$ cat src/rtl/thiele_kcolour_pkg.sv
// Shared types and mask helpers for the K-colour search controller.
// Mask helpers take masks zero-extended to MAX_COLOURS bits so one set of functions serves every COLOURS value.
package thiele_kcolour_pkg;

   typedef enum logic [3:0] {
      ST_IDLE,
      ST_INIT,
      ST_PROPAGATE,
      ST_APPLY,
      ST_ACCUM_CONFLICT,
      ST_EVALUATE,
      ST_DECIDE,
      ST_ADVANCE,
      ST_COMMIT,
      ST_BACKTRACK,
      ST_FINISHED
   } state_t;

   localparam logic [1:0] STATUS_SAT    = 2'd0;
   localparam logic [1:0] STATUS_UNSAT  = 2'd1;
   localparam logic [1:0] STATUS_BUDGET = 2'd2;
   localparam logic [1:0] STATUS_ABORT  = 2'd3;

   localparam int MAX_COLOURS = 8;
   typedef logic [MAX_COLOURS-1:0] wmask_t;

   function automatic logic is_single(input wmask_t m);
      return (m != '0) && ((m & (m - 8'd1)) == '0);
   endfunction

   function automatic logic [3:0] popcount(input wmask_t m);
      logic [3:0] n;
      n = '0;
      for (int i = 0; i < MAX_COLOURS; i++) n = n + {3'b000, m[i]};
      return n;
   endfunction

   function automatic wmask_t lowest_bit(input wmask_t m);
      return m & (~m + 8'd1);
   endfunction

   function automatic logic [2:0] mask_to_index(input wmask_t m);
      logic [2:0] idx;
      idx = '0;
      for (int i = MAX_COLOURS - 1; i >= 0; i--) begin
         if (m[i]) idx = 3'(i);
      end
      return idx;
   endfunction

endpackage

$ cat src/rtl/thiele_kcolour_solver_core.sv
// Combinational K-colour propagation: strips every singleton neighbour's colour from each node's mask.
// valid flags nodes whose mask shrinks; conflict flags any node left with no colour.
module kcolour_reasoning_core
   import thiele_kcolour_pkg::*;
#(
   parameter int NODES   = 9,
   parameter int COLOURS = 3
) (
   input  logic [NODES*COLOURS-1:0] masks,
   input  logic [NODES*NODES-1:0]   adjacency,
   output logic [NODES*COLOURS-1:0] forced,
   output logic [NODES-1:0]         valid,
   output logic                     conflict
);

   logic [NODES-1:0] single;

   always_comb begin
      single = '0;
      for (int i = 0; i < NODES; i++)
         single[i] = is_single(wmask_t'(masks[i*COLOURS +: COLOURS]));
   end

   always_comb begin
      logic [COLOURS-1:0] blocked;
      logic [COLOURS-1:0] own;
      forced   = '0;
      valid    = '0;
      conflict = 1'b0;
      blocked  = '0;
      own      = '0;
      for (int i = 0; i < NODES; i++) begin
         blocked = '0;
         // Either triangle of the matrix marks an edge, so asymmetric inputs still behave.
         for (int j = 0; j < NODES; j++) begin
            if (j != i && (adjacency[i*NODES+j] || adjacency[j*NODES+i]) && single[j])
               blocked = blocked | masks[j*COLOURS +: COLOURS];
         end
         own = masks[i*COLOURS +: COLOURS];
         forced[i*COLOURS +: COLOURS] = own & ~blocked;
         valid[i] = ((own & ~blocked) != own);
         if ((own & ~blocked) == '0) conflict = 1'b1;
      end
   end

endmodule

$ cat src/rtl/thiele_kcolour_solver.sv
// Autonomous K-colouring search: propagate, decide on the tightest node, backtrack through a snapshot stack.
// Every decision and forced deduction is charged to the question/information ledger.
module thiele_kcolour_solver
   import thiele_kcolour_pkg::*;
#(
   parameter int NODES           = 9,
   parameter int COLOURS         = 3,
   parameter int MU_PRECISION    = 16,
   parameter int LOG2_K_Q16      = 103872,
   parameter int DECISION_COST   = 136,
   parameter int BACKTRACK_LIMIT = 255,
   localparam int CW = (COLOURS > 1) ? $clog2(COLOURS) : 1
) (
   input  logic                    clk,
   input  logic                    reset,
   input  logic                    start,
   input  logic                    abort,
   input  logic [NODES*NODES-1:0]  adjacency,
   input  logic [32*NODES-1:0]     node_cost,
   output logic                    busy,
   output logic                    done,
   output logic [1:0]              status,
   output logic [NODES*CW-1:0]     colouring,
   output logic [31:0]             mu_question_bits,
   output logic [31:0]             mu_information_q16,
   output logic [31:0]             mu_total_q16,
   output logic [7:0]              decision_depth,
   output logic [7:0]              backtrack_count
);

   localparam int          MW       = NODES * COLOURS;
   localparam int          DW       = $clog2(NODES);
   localparam logic [7:0]  BT_LIMIT = 8'(BACKTRACK_LIMIT);
   localparam logic [31:0] DEC_COST = 32'(DECISION_COST);
   localparam logic [31:0] LOG2K    = 32'(LOG2_K_Q16);

   state_t state, state_nxt;

   logic [NODES*NODES-1:0] adj_r;
   logic [32*NODES-1:0]    cost_r;
   logic [MW-1:0]          masks, forced, forced_r;
   logic [NODES-1:0]       valid, valid_r;
   logic                   conflict;

   logic [MW-1:0]          stk_masks [NODES];
   logic [DW-1:0]          stk_node  [NODES];
   logic [COLOURS-1:0]     stk_avail [NODES];
   logic [COLOURS-1:0]     stk_tried [NODES];

   logic [COLOURS-1:0]     colour, pick_mask, pick_colour, remaining, rem_colour;
   logic [DW-1:0]          pick_node, didx, didx_m1;
   logic [3:0]             best;
   logic                   all_single, abort_hit, led_en;
   logic [NODES*CW-1:0]    sat_colouring;
   logic [7:0]             depth, bt_count;
   logic [31:0]            q, info, total, charge_q, charge_n, led_q, led_i, q_nxt, i_nxt;

   kcolour_reasoning_core #(.NODES(NODES), .COLOURS(COLOURS)) u_core (
      .masks     (masks),
      .adjacency (adj_r),
      .forced    (forced),
      .valid     (valid),
      .conflict  (conflict)
   );

   assign didx    = depth[DW-1:0];
   assign didx_m1 = didx - 1'b1;

   always_comb begin
      wmask_t     m;
      logic [3:0] pc;
      m             = '0;
      pc            = '0;
      all_single    = 1'b1;
      best          = 4'hF;
      pick_node     = '0;
      sat_colouring = '0;
      for (int i = 0; i < NODES; i++) begin
         m  = wmask_t'(masks[i*COLOURS +: COLOURS]);
         pc = popcount(m);
         if (!is_single(m)) all_single = 1'b0;
         if (pc > 4'd1 && pc < best) begin
            best      = pc;
            pick_node = DW'(i);
         end
         sat_colouring[i*CW +: CW] = CW'(mask_to_index(m));
      end
      pick_mask   = masks[pick_node*COLOURS +: COLOURS];
      pick_colour = COLOURS'(lowest_bit(wmask_t'(pick_mask)));
      remaining   = stk_avail[didx] & ~stk_tried[didx];
      rem_colour  = COLOURS'(lowest_bit(wmask_t'(remaining)));
   end

   always_comb begin
      charge_q = '0;
      charge_n = '0;
      for (int i = 0; i < NODES; i++) begin
         if (valid_r[i]) begin
            charge_q = charge_q + cost_r[i*32 +: 32];
            charge_n = charge_n + 32'd1;
         end
      end
   end

   assign abort_hit = abort && (state != ST_IDLE) && (state != ST_FINISHED);

   always_comb begin
      led_en = 1'b0;
      led_q  = '0;
      led_i  = '0;
      if (!abort_hit) begin
         case (state)
            ST_APPLY, ST_ACCUM_CONFLICT: begin
               led_en = 1'b1;
               led_q  = charge_q;
               led_i  = charge_n << MU_PRECISION;
            end
            ST_COMMIT: begin
               led_en = 1'b1;
               led_q  = DEC_COST;
               led_i  = LOG2K;
            end
            default: ;
         endcase
      end
      q_nxt = q + led_q;
      i_nxt = info + led_i;
   end

   always_ff @(posedge clk or posedge reset) begin
      if (reset) state <= ST_IDLE;
      else       state <= state_nxt;
   end

   always_comb begin
      state_nxt = state;
      case (state)
         ST_IDLE:           if (start) state_nxt = ST_INIT;
         ST_INIT:           state_nxt = ST_PROPAGATE;
         ST_PROPAGATE:      state_nxt = conflict ? ST_ACCUM_CONFLICT :
                                        (|valid) ? ST_APPLY : ST_EVALUATE;
         ST_APPLY:          state_nxt = ST_PROPAGATE;
         ST_ACCUM_CONFLICT: state_nxt = ST_BACKTRACK;
         ST_EVALUATE:       state_nxt = all_single ? ST_FINISHED : ST_DECIDE;
         ST_DECIDE:         state_nxt = ST_COMMIT;
         ST_COMMIT:         state_nxt = ST_PROPAGATE;
         ST_BACKTRACK:      state_nxt = (depth == 8'd0 || bt_count == BT_LIMIT) ? ST_FINISHED : ST_ADVANCE;
         ST_ADVANCE:        state_nxt = (remaining == '0) ? ST_BACKTRACK : ST_COMMIT;
         ST_FINISHED:       if (!start) state_nxt = ST_IDLE;
         default:           state_nxt = ST_IDLE;
      endcase
      if (abort_hit) state_nxt = ST_FINISHED;
   end

   always_comb begin
      busy = (state != ST_IDLE) && (state != ST_FINISHED);
      done = (state == ST_FINISHED);
   end

   // The stack is only read at depths previously written in this run, so it needs no reset.
   always_ff @(posedge clk) begin
      if (state == ST_DECIDE && !abort_hit) begin
         stk_node[didx]  <= pick_node;
         stk_avail[didx] <= pick_mask;
         stk_tried[didx] <= '0;
      end
      if (state == ST_COMMIT && !abort_hit) begin
         stk_masks[didx] <= masks;
         stk_tried[didx] <= stk_tried[didx] | colour;
      end
   end

   always_ff @(posedge clk or posedge reset) begin
      if (reset) begin
         adj_r     <= '0;
         cost_r    <= '0;
         masks     <= '1;
         forced_r  <= '0;
         valid_r   <= '0;
         colour    <= '0;
         depth     <= '0;
         bt_count  <= '0;
         status    <= STATUS_SAT;
         colouring <= '0;
         q         <= '0;
         info      <= '0;
         total     <= '0;
      end else if (abort_hit) begin
         status <= STATUS_ABORT;
      end else begin
         if (led_en) begin
            q     <= q_nxt;
            info  <= i_nxt;
            total <= (q_nxt << MU_PRECISION) + i_nxt;
         end
         case (state)
            ST_IDLE: if (start) begin
               adj_r    <= adjacency;
               cost_r   <= node_cost;
               masks    <= '1;
               depth    <= '0;
               bt_count <= '0;
               status   <= STATUS_SAT;
               q        <= '0;
               info     <= '0;
               total    <= '0;
            end
            ST_PROPAGATE: begin
               forced_r <= forced;
               valid_r  <= valid;
            end
            ST_APPLY:    masks <= forced_r;
            ST_EVALUATE: if (all_single) begin
               colouring <= sat_colouring;
               status    <= STATUS_SAT;
            end
            ST_DECIDE:   colour <= pick_colour;
            ST_COMMIT: begin
               masks[stk_node[didx]*COLOURS +: COLOURS] <= colour;
               depth <= depth + 8'd1;
            end
            ST_BACKTRACK: begin
               if (depth == 8'd0) status <= STATUS_UNSAT;
               else if (bt_count == BT_LIMIT) status <= STATUS_BUDGET;
               else begin
                  depth    <= depth - 8'd1;
                  bt_count <= bt_count + 8'd1;
                  masks    <= stk_masks[didx_m1];
               end
            end
            ST_ADVANCE:  if (remaining != '0) colour <= rem_colour;
            default: ;
         endcase
      end
   end

   assign mu_question_bits   = q;
   assign mu_information_q16 = info;
   assign mu_total_q16       = total;
   assign decision_depth     = depth;
   assign backtrack_count    = bt_count;

endmodule

$ cat config.mk
export PLATFORM = asap7
export DESIGN_NAME = thiele_kcolour_solver
export DESIGN_NICKNAME = d
export VERILOG_FILES = /design/src/rtl/thiele_kcolour_pkg.sv /design/src/rtl/thiele_kcolour_solver_core.sv /design/src/rtl/thiele_kcolour_solver.sv
export SDC_FILE = /design/constraint.sdc
export NUM_CORES = 2
export LEC_CHECK = 0
export ABC_CLOCK_PERIOD_IN_PS = 4050
export BUFFER_PORTS_ARGS = -buffer_cell BUFx2_ASAP7_75t_R
export CAP_MARGIN = 0
export CORE_MARGIN = 1
export CORE_UTILIZATION = 40
export CORNER = TC
export CTS_CLUSTER_DIAMETER = 15
export DETAILED_ROUTE_END_ITERATION = 8
export GPL_ROUTABILITY_DRIVEN = 1
export PLACE_DENSITY = 0.64
export SLEW_MARGIN = 10
export SYNTH_ARGS = -nofsm -noshare
export SYNTH_HDL_FRONTEND = slang
export SYNTH_SLANG_ARGS = --single-unit
$ cat constraint.sdc
# times in ps, capacitances in fF
create_clock -name clk -period 4050 [get_ports clk]
set_clock_uncertainty 10 [all_clocks]
set_input_delay 202.5 -clock clk [delete_from_list [all_inputs] [get_ports clk]]
set_output_delay 202.5 -clock clk [all_outputs]
set_load 5 [all_outputs]
# After elaboration in Yosys (flattened, before gate mapping)
# Memory sizes are Yosys's and may differ from the RTL's.
# Index checks and enable logic that the tools add are counted.
dict set report op_classes {
  addsub 53
  n_mul 2
  n_lt_le_gt_ge 18
  n_eq_ne 29
  shift 3
  mux 200
  bitwise 99
  n_reduce_logical 183
}
# cell count
set ops {}
lappend ops {{2-to-1 mux 32 bit} 20}
lappend ops {{adder 32 bit} 11}
lappend ops {{2-to-1 mux 3 bit} 76}
lappend ops {{OR 3 bit} 64}
lappend ops {{2-to-1 mux 16 bit} 8}
lappend ops {{one-hot mux 32 bit (2 select lines)} 2}
lappend ops {{adder 16 x 1 -> 16 bit (second input constant)} 7}
lappend ops {{one-hot mux 27 bit (4 select lines)} 1}
lappend ops {{logical AND 1 bit} 95}
lappend ops {{2-to-1 mux 27 bit} 3}
lappend ops {{zero test 8 bit} 10}
lappend ops {{2-to-1 mux 4 bit} 20}
lappend ops {{bitwise AND 3 x 8 -> 8 bit} 9}
lappend ops {{2-to-1 mux 2 bit} 32}
lappend ops {{2-to-1 mux 8 bit} 5}
lappend ops {{logical OR 1 bit} 37}
lappend ops {{bitwise AND 3 bit} 12}
lappend ops {{inverter 3 bit} 12}
lappend ops {{one-hot mux 4 bit (9 select lines)} 1}
lappend ops {{subtractor 3 x 1 -> 4 bit (second input constant)} 9}
lappend ops {{negator 6 -> 34 bit} 1}
lappend ops {{variable shift 3 x 34 -> 27 bit (first input constant)} 1}
lappend ops {{indexed part select 3 x 34 -> 27 bit} 1}
lappend ops {{nonzero test 3 bit} 11}
lappend ops {{42 further kinds} 139}
dict set report totals {
  register_bits 570
  mem_bits_rw 333
  input_bits 373
  output_inout_bits 134
  n_memories 4
}
# name words width read_ports rd_clocked_by_memory_dff wr line
set mem_list {}
lappend mem_list {stk_masks 9 27 1 0 1 thiele_kcolour_solver.sv:45} ;# logic [MW-1:0] stk_masks [NODES];
lappend mem_list {stk_node 9 4 1 0 1 thiele_kcolour_solver.sv:46} ;# logic [DW-1:0] stk_node [NODES];
lappend mem_list {stk_avail 9 3 1 0 1 thiele_kcolour_solver.sv:47} ;# logic [COLOURS-1:0] stk_avail [NODES];
lappend mem_list {stk_tried 9 3 1 0 1 thiele_kcolour_solver.sv:48} ;# logic [COLOURS-1:0] stk_tried [NODES];

# Logic depth before layout (Yosys ltp)
dict set report depth {
  ltp_word 35
  ltp_mapped 83
  mapped_depth_nobuf 72
}

# By module
# A second synthesis with hierarchy kept.
dict set report unflattened {
  cells_unflattened 8123
  area_unflattened_um2 1035.063
}
# module n_inst cells_per_inst area_per_inst_um2 seq_area_each_um2
set by_module_without_submodules {}
lappend by_module_without_submodules {thiele_kcolour_solver 1 7749 998.788 311.283}
lappend by_module_without_submodules {kcolour_reasoning_core 1 374 36.275 0.000}

# Worst setup path before layout
# Ideal clock, no wire load.
dict set report synth_timing {
  path_type {register to register}
  startpoint {register valid_r[0]}
  endpoint {register q[31] (netlist: mu_question_bits[31])}
  setup_ps 8.7
  t_arrival_ps 2686.9
  required_time_ps 4031.3
  path_slack_ps 1344.4
  path_stages_with_launch 82
  path_buffers 10
  cell_sequence {DFFASRHQNx1 -> BUFx6f -> BUFx6f -> BUFx2 -> BUFx2 -> BUFx2 -> BUFx2 -> BUFx2 -> BUFx2 -> BUFx2 -> BUFx2 -> OR3x1 -> FAx1 -> AO21x1 -> FAx1 -> INVx1 -> FAx1 -> XOR2x2 -> [... 46 more ...] -> NOR2x1 -> MAJx2 -> MAJx2 -> FAx1 -> XNOR2x2 -> AND2x2 -> XNOR2x2 -> XNOR2x2 -> XNOR2x2 -> XNOR2x2 -> XNOR2x2 -> XNOR2x2 -> XNOR2x2 -> OR3x1 -> AND3x1 -> XNOR2x2 -> OR3x1 -> AO32x1}
}
dict set report synth_via {
  elab_chain_cells 23
}
# item line
set synth_rtl {}
lappend synth_rtl {{start, declared} thiele_kcolour_solver.sv:42} ;# logic [NODES-1:0] valid, valid_r;
lappend synth_rtl {{start signal, assigned} thiele_kcolour_solver.sv:210} ;# valid_r <= valid;
lappend synth_rtl {{2-to-1 mux 32 bit *} thiele_kcolour_solver.sv:98} ;# if (valid_r[i]) begin
lappend synth_rtl {{adder 32 bit} thiele_kcolour_solver.sv:99} ;# charge_q = charge_q + cost_r[i*32 +: 32];
lappend synth_rtl {{2-to-1 mux 32 bit *} thiele_kcolour_solver.sv:98}
lappend synth_rtl {{adder 32 bit} thiele_kcolour_solver.sv:99}
lappend synth_rtl {{2-to-1 mux 32 bit *} thiele_kcolour_solver.sv:98}
lappend synth_rtl {{adder 32 bit} thiele_kcolour_solver.sv:99}
lappend synth_rtl {{2-to-1 mux 32 bit *} thiele_kcolour_solver.sv:98}
lappend synth_rtl {{adder 32 bit} thiele_kcolour_solver.sv:99}
lappend synth_rtl {{[... 7 more ...]} n/a}
lappend synth_rtl {{adder 32 bit} thiele_kcolour_solver.sv:99}
lappend synth_rtl {{2-to-1 mux 32 bit *} thiele_kcolour_solver.sv:98}
lappend synth_rtl {{one-hot mux 32 bit (2 select lines) *} thiele_kcolour_solver.sv:112} ;# case (state)
lappend synth_rtl {{2-to-1 mux 32 bit *} thiele_kcolour_solver.sv:111} ;# if (!abort_hit) begin
lappend synth_rtl {{adder 32 bit *} thiele_kcolour_solver.sv:126} ;# q_nxt = q + led_q;
lappend synth_rtl {{2-to-1 mux 32 bit *} thiele_kcolour_solver.sv:191} ;# if (led_en) begin
lappend synth_rtl {{2-to-1 mux 32 bit} thiele_kcolour_solver.sv:197} ;# ST_IDLE: if (start) begin
lappend synth_rtl {{2-to-1 mux 32 bit *} thiele_kcolour_solver.sv:196} ;# case (state)
lappend synth_rtl {{end signal, assigned} thiele_kcolour_solver.sv:192} ;# q <= q_nxt;
lappend synth_rtl {{end, declared} thiele_kcolour_solver.sv:56} ;# logic [31:0] q, info, total, charge_q, charge_n, led_q, led_i, q_nxt, i_nxt;
# Every way passes the cells marked *; elsewhere a longest branch is shown, timed or not.
# A chain may end at the register's enable or synchronous reset.

# Worst setup path after layout
# Same ends and word-level chain as after synthesis.

==> key figures <==
Place
  • Routability cong.: 0.6008
  • PortBufs: 491
  • Hpwl dp: 22.29 mm
  • Dpl cells: 9813

Global routing
  • Global-route wire length before repair: 43.77 mm
  • GRT Total Usage: 11.46%
  • Total gr overflow: 0
  • Vias in the first global route: 75230
  • Largest net degree at the start of global routing: 139

STA
  • Slew @ Worst Pin: 289.4 ps
  • Final hold vios: 0
  • RSZ-0062 raised after global routing: no
  • Final slew viol count: 0
  • Max-Slew Margin vs Limit: 9.561%
  • Final period util: 65.86%
  • Setup TNS: 0 ps
  • Tmin final: 2667 ps
  • Achievable Freq: 374.9 MHz
  • # setup viols final: 0

Routing
  • First-pass iteration count of the detailed router: 6
  • Final wirelength: 29.89 mm
  • Vias after detailed routing: 87510
  • Via density: 8.816
  • Final ANT Viol Nets: 0
  • DRC violations left: 0
  • Starting DRT DRC Count: 2167
  • Wire per inst: 3.011 um

Logic synthesis
  • Combinational family with the most area after synthesis: compound AO/OA/AOI/OAI gates
  • Simple-Gate Fraction of Synth Area: 27.03%
  • XOR/XNOR share of the synthesized area: 4.295%
  • Synthesized flop and latch total: 889
  • Yosys cell types: 55
  • Post-synth ARST share: 62.54%
  • Post-synthesis cell count: 8674
  • Adder-cell share of the synthesized area: 3.618%
  • Yosys top cell by area: DFFASRHQNx1
  • Top-area cell type share of the netlist area: 18.98%
  • Top FF cell, synth: DFFASRHQNx1
  • Register area share after synthesis: 27.73%
  • Post-synthesis compound-gate area fraction: 31.45%
  • Leading post-synthesis cells by cell area: DFFASRHQNx1, DFFHQNx1, OA21x2
  • Yosys warnings: 1
  • Mapped cell area: 1110 um2
  • Post-Syn Area per Cell: 0.1280 um2

Layout
  • Register area: 307.9 um2
  • Fill cells: 13560
  • Nets: 9740
  • Finished Layout Cells: 9927
  • Share of cells above drive strength 1: 36.35%
  • Area growth, synth to finish: 7.070%
  • Ant. Diodes: 0
  • Multi-input gate area: 737.2 um2

Clock network
  • Clock Latency Late Sink: 114 ps
  • CTS clk-pin slew, worst paths: 18 ps
  • Cts hold-fix bufs: 0
  • Sink Count: 889
  • Root Buffer: BUFx16f
  • Clock tree buffer depth: 3
  • Max H-tree Level: 2
  • Cts repair resizes: 0
  • Num CTS Buffers: 58
  • Post-CTS repair timing setup buffer count: 0
  • CTS tree: done

Worst setup path
  • Crit path kind: flop to flop
  • Worst R2R Setup Slack: 1383 ps
  • Worst r2r dst: mu_question_bits[31]$_DFFE_PP0N_
  • Worst flop-to-flop path startpoint: valid_r[0]$_DFFE_PP0P_
  • Critical path fanouts, max: 35
  • Worst Setup Start Kind: flop
  • CP max-delay cell: FAx1
  • Crit. End Element: flop
  • Reg2reg path depth: 72
  • Critical Path AT: 2748 ps
  • WP data required: 4131 ps
  • CP peak stage delay: 106 ps

Floorplan
  • Die Span Y: 54.69 um
  • Starting Density: 40.26%
  • IO Count: 507
  • Full die area: 2991 um2
  • Die width: 54.69 um
  • Rows: 194
  • Core area: 2758 um2

Flow run
  • MaxCap Viol Count: 0

Min path
  • Min-Delay Startpoint: stk_tried[2][1]$_DFFE_PP_
  • Worst hold path type: flop to flop
  • Min-Delay Endpoint: stk_tried[2][1]$_DFFE_PP_
  • Hold Crit Depth: 1

Status
  • Status: finished, final reports clean
[layer usage]
layer	vias up	GRT usage (%)	wire, um
M1	31760	-	-
M2	49210	29.49	11940
M3	6020	21.58	13510
M4	503	3.517	3734
M5	16	1.610	689
M6	2	0	12
M7	-	0.01293	3
[flip-flops by register name (all words and copies together), names as in the netlist, 9 cells and up]
register and flops:
adj_r 72, colouring 18, cost_r 288, forced_r 27
masks 27, mu_information_q16 26, mu_question_bits 32, mu_total_q16 32
stk_avail 27, stk_masks 243, stk_node 36, stk_tried 27
valid_r 9
[critical path, delay by kind of cell (launching register included)]
kind	cells	cell delay, ps
AOI/OAI and AO/OA	15	520
xor gates and xnor gates	15	553
adders and majority gates	23	1010
buffers and inverters	6	143
DFF	1	61
and+or+nand+nor	13	321
[area by class of cell]
type	instances	share of cell area, %
clock buffers	78	2.361
clock inverters	32	0.5482
inverters	540	2.000
multi-input cells	6683	62.01
flip-flops and latches	889	25.90
well taps	584	1.432
tie cells	562	2.068
repair buffers	559	3.683
[metrics by stage]
step           hold WS (ps)  utilization, %  setup slack (ps)  instance area, um2
2_1_floorplan         39.49               -              1344                1135
6_report              41.60           43.11              1383                1189
4_1_cts               42.27           43.04              1374                1187
3_3_place_gp          40.89           41.79              1406                1153
3_5_place_dp          42.16           41.79              1386                1153
5_1_grt               43.44           43.11              1286                1189
[worst max-delay path by stage]
stage / from / end / slack [ps] / cells after the start
5_1_grt: valid_r[0]$_DFFE_PP0P_ / mu_question_bits[31]$_DFFE_PP0N_ / 1286 / 72
6_report: valid_r[0]$_DFFE_PP0P_ / mu_question_bits[31]$_DFFE_PP0N_ / 1383 / 72
3_5_place_dp: valid_r[0]$_DFFE_PP0P_ / mu_question_bits[31]$_DFFE_PP0N_ / 1386 / 72
2_1_floorplan: valid_r[0]$_DFFE_PP0P_ / mu_question_bits[31]$_DFFE_PP0N_ / 1344 / 81
4_1_cts: valid_r[0]$_DFFE_PP0P_ / mu_question_bits[31]$_DFFE_PP0N_ / 1374 / 72
3_3_place_gp: valid_r[0]$_DFFE_PP0P_ / mu_question_bits[31]$_DFFE_PP0N_ / 1406 / 72
[cell usage after synthesis (all sizes together) (29+ instances only)]
library cell	n
BUF	560
INV	540
AO31	67
OA31	69
AND5	58
AND2	442
NOR2	319
AND3	283
OA222	38
OAI22	47
AO32	52
NOR3	48
AO221	127
AOI211	78
AO22	37
XNOR2	229
OA22	41
NAND2	890
XOR2	68
OA211	195
FA	74
DFFASRHQN	556
DFFHQN	333
OAI21	170
OR3	359
AO21	681
MAJ	191
AOI21	189
OR2	334
AO211	97
OR4	208
NAND3	54
OR5	67
AOI221	29
AND4	172
OA21	898
AOI22	29
[logic make-up (layout without fill, tap and decap cells)]
group,Yosys count,after routing
compound gates,2887,2887
fa+ha+maj,265,265
xor+xnor,297,297
flops,889,889
simple gates,3234,3234
buf+inv,1100,1209
other cells,2,562
[layout by cell type, fill, tap and decap left out, types with 37 or more instances in the layout]
| master | netlist | routed |
|---|---|---|
| OA21x2 | 898 | 898 |
| NAND2x1 | 890 | 889 |
| AO21x1 | 680 | 680 |
| DFFASRHQNx1 | 556 | 556 |
| TIEHIx1 | 1 | 556 |
| INVx1 | 540 | 533 |
| BUFx2 | 538 | 494 |
| AND2x2 | 440 | 440 |
| OR3x1 | 356 | 356 |
| OR2x2 | 334 | 334 |
| DFFHQNx1 | 333 | 333 |
| NOR2x1 | 318 | 318 |
| AND3x1 | 283 | 283 |
| XNOR2x2 | 225 | 225 |
| OR4x1 | 207 | 207 |
| OA211x2 | 195 | 195 |
| MAJx2 | 191 | 191 |
| AOI21x1 | 189 | 189 |
| OAI21x1 | 170 | 170 |
| AND4x1 | 169 | 169 |
| AO221x1 | 127 | 127 |
| AO211x2 | 97 | 97 |
| AOI211x1 | 78 | 78 |
| FAx1 | 74 | 74 |
| OA31x2 | 69 | 69 |
| XOR2x2 | 68 | 68 |
| OR5x1 | 67 | 67 |
| AO31x2 | 67 | 67 |
| BUFx24 | 0 | 58 |
| AND5x1 | 57 | 57 |
| BUFx3 | 13 | 55 |
| NAND3x1 | 54 | 54 |
| AO32x1 | 52 | 52 |
| OAI22x1 | 47 | 47 |
| NOR3x1 | 47 | 47 |
| OA22x2 | 41 | 41 |
| OA222x2 | 38 | 38 |
| AO22x1 | 37 | 37 |
Power is left out: the tool's default activity adds up to more than one toggle a clock period on the data nets, which glitch-free logic cannot reach.
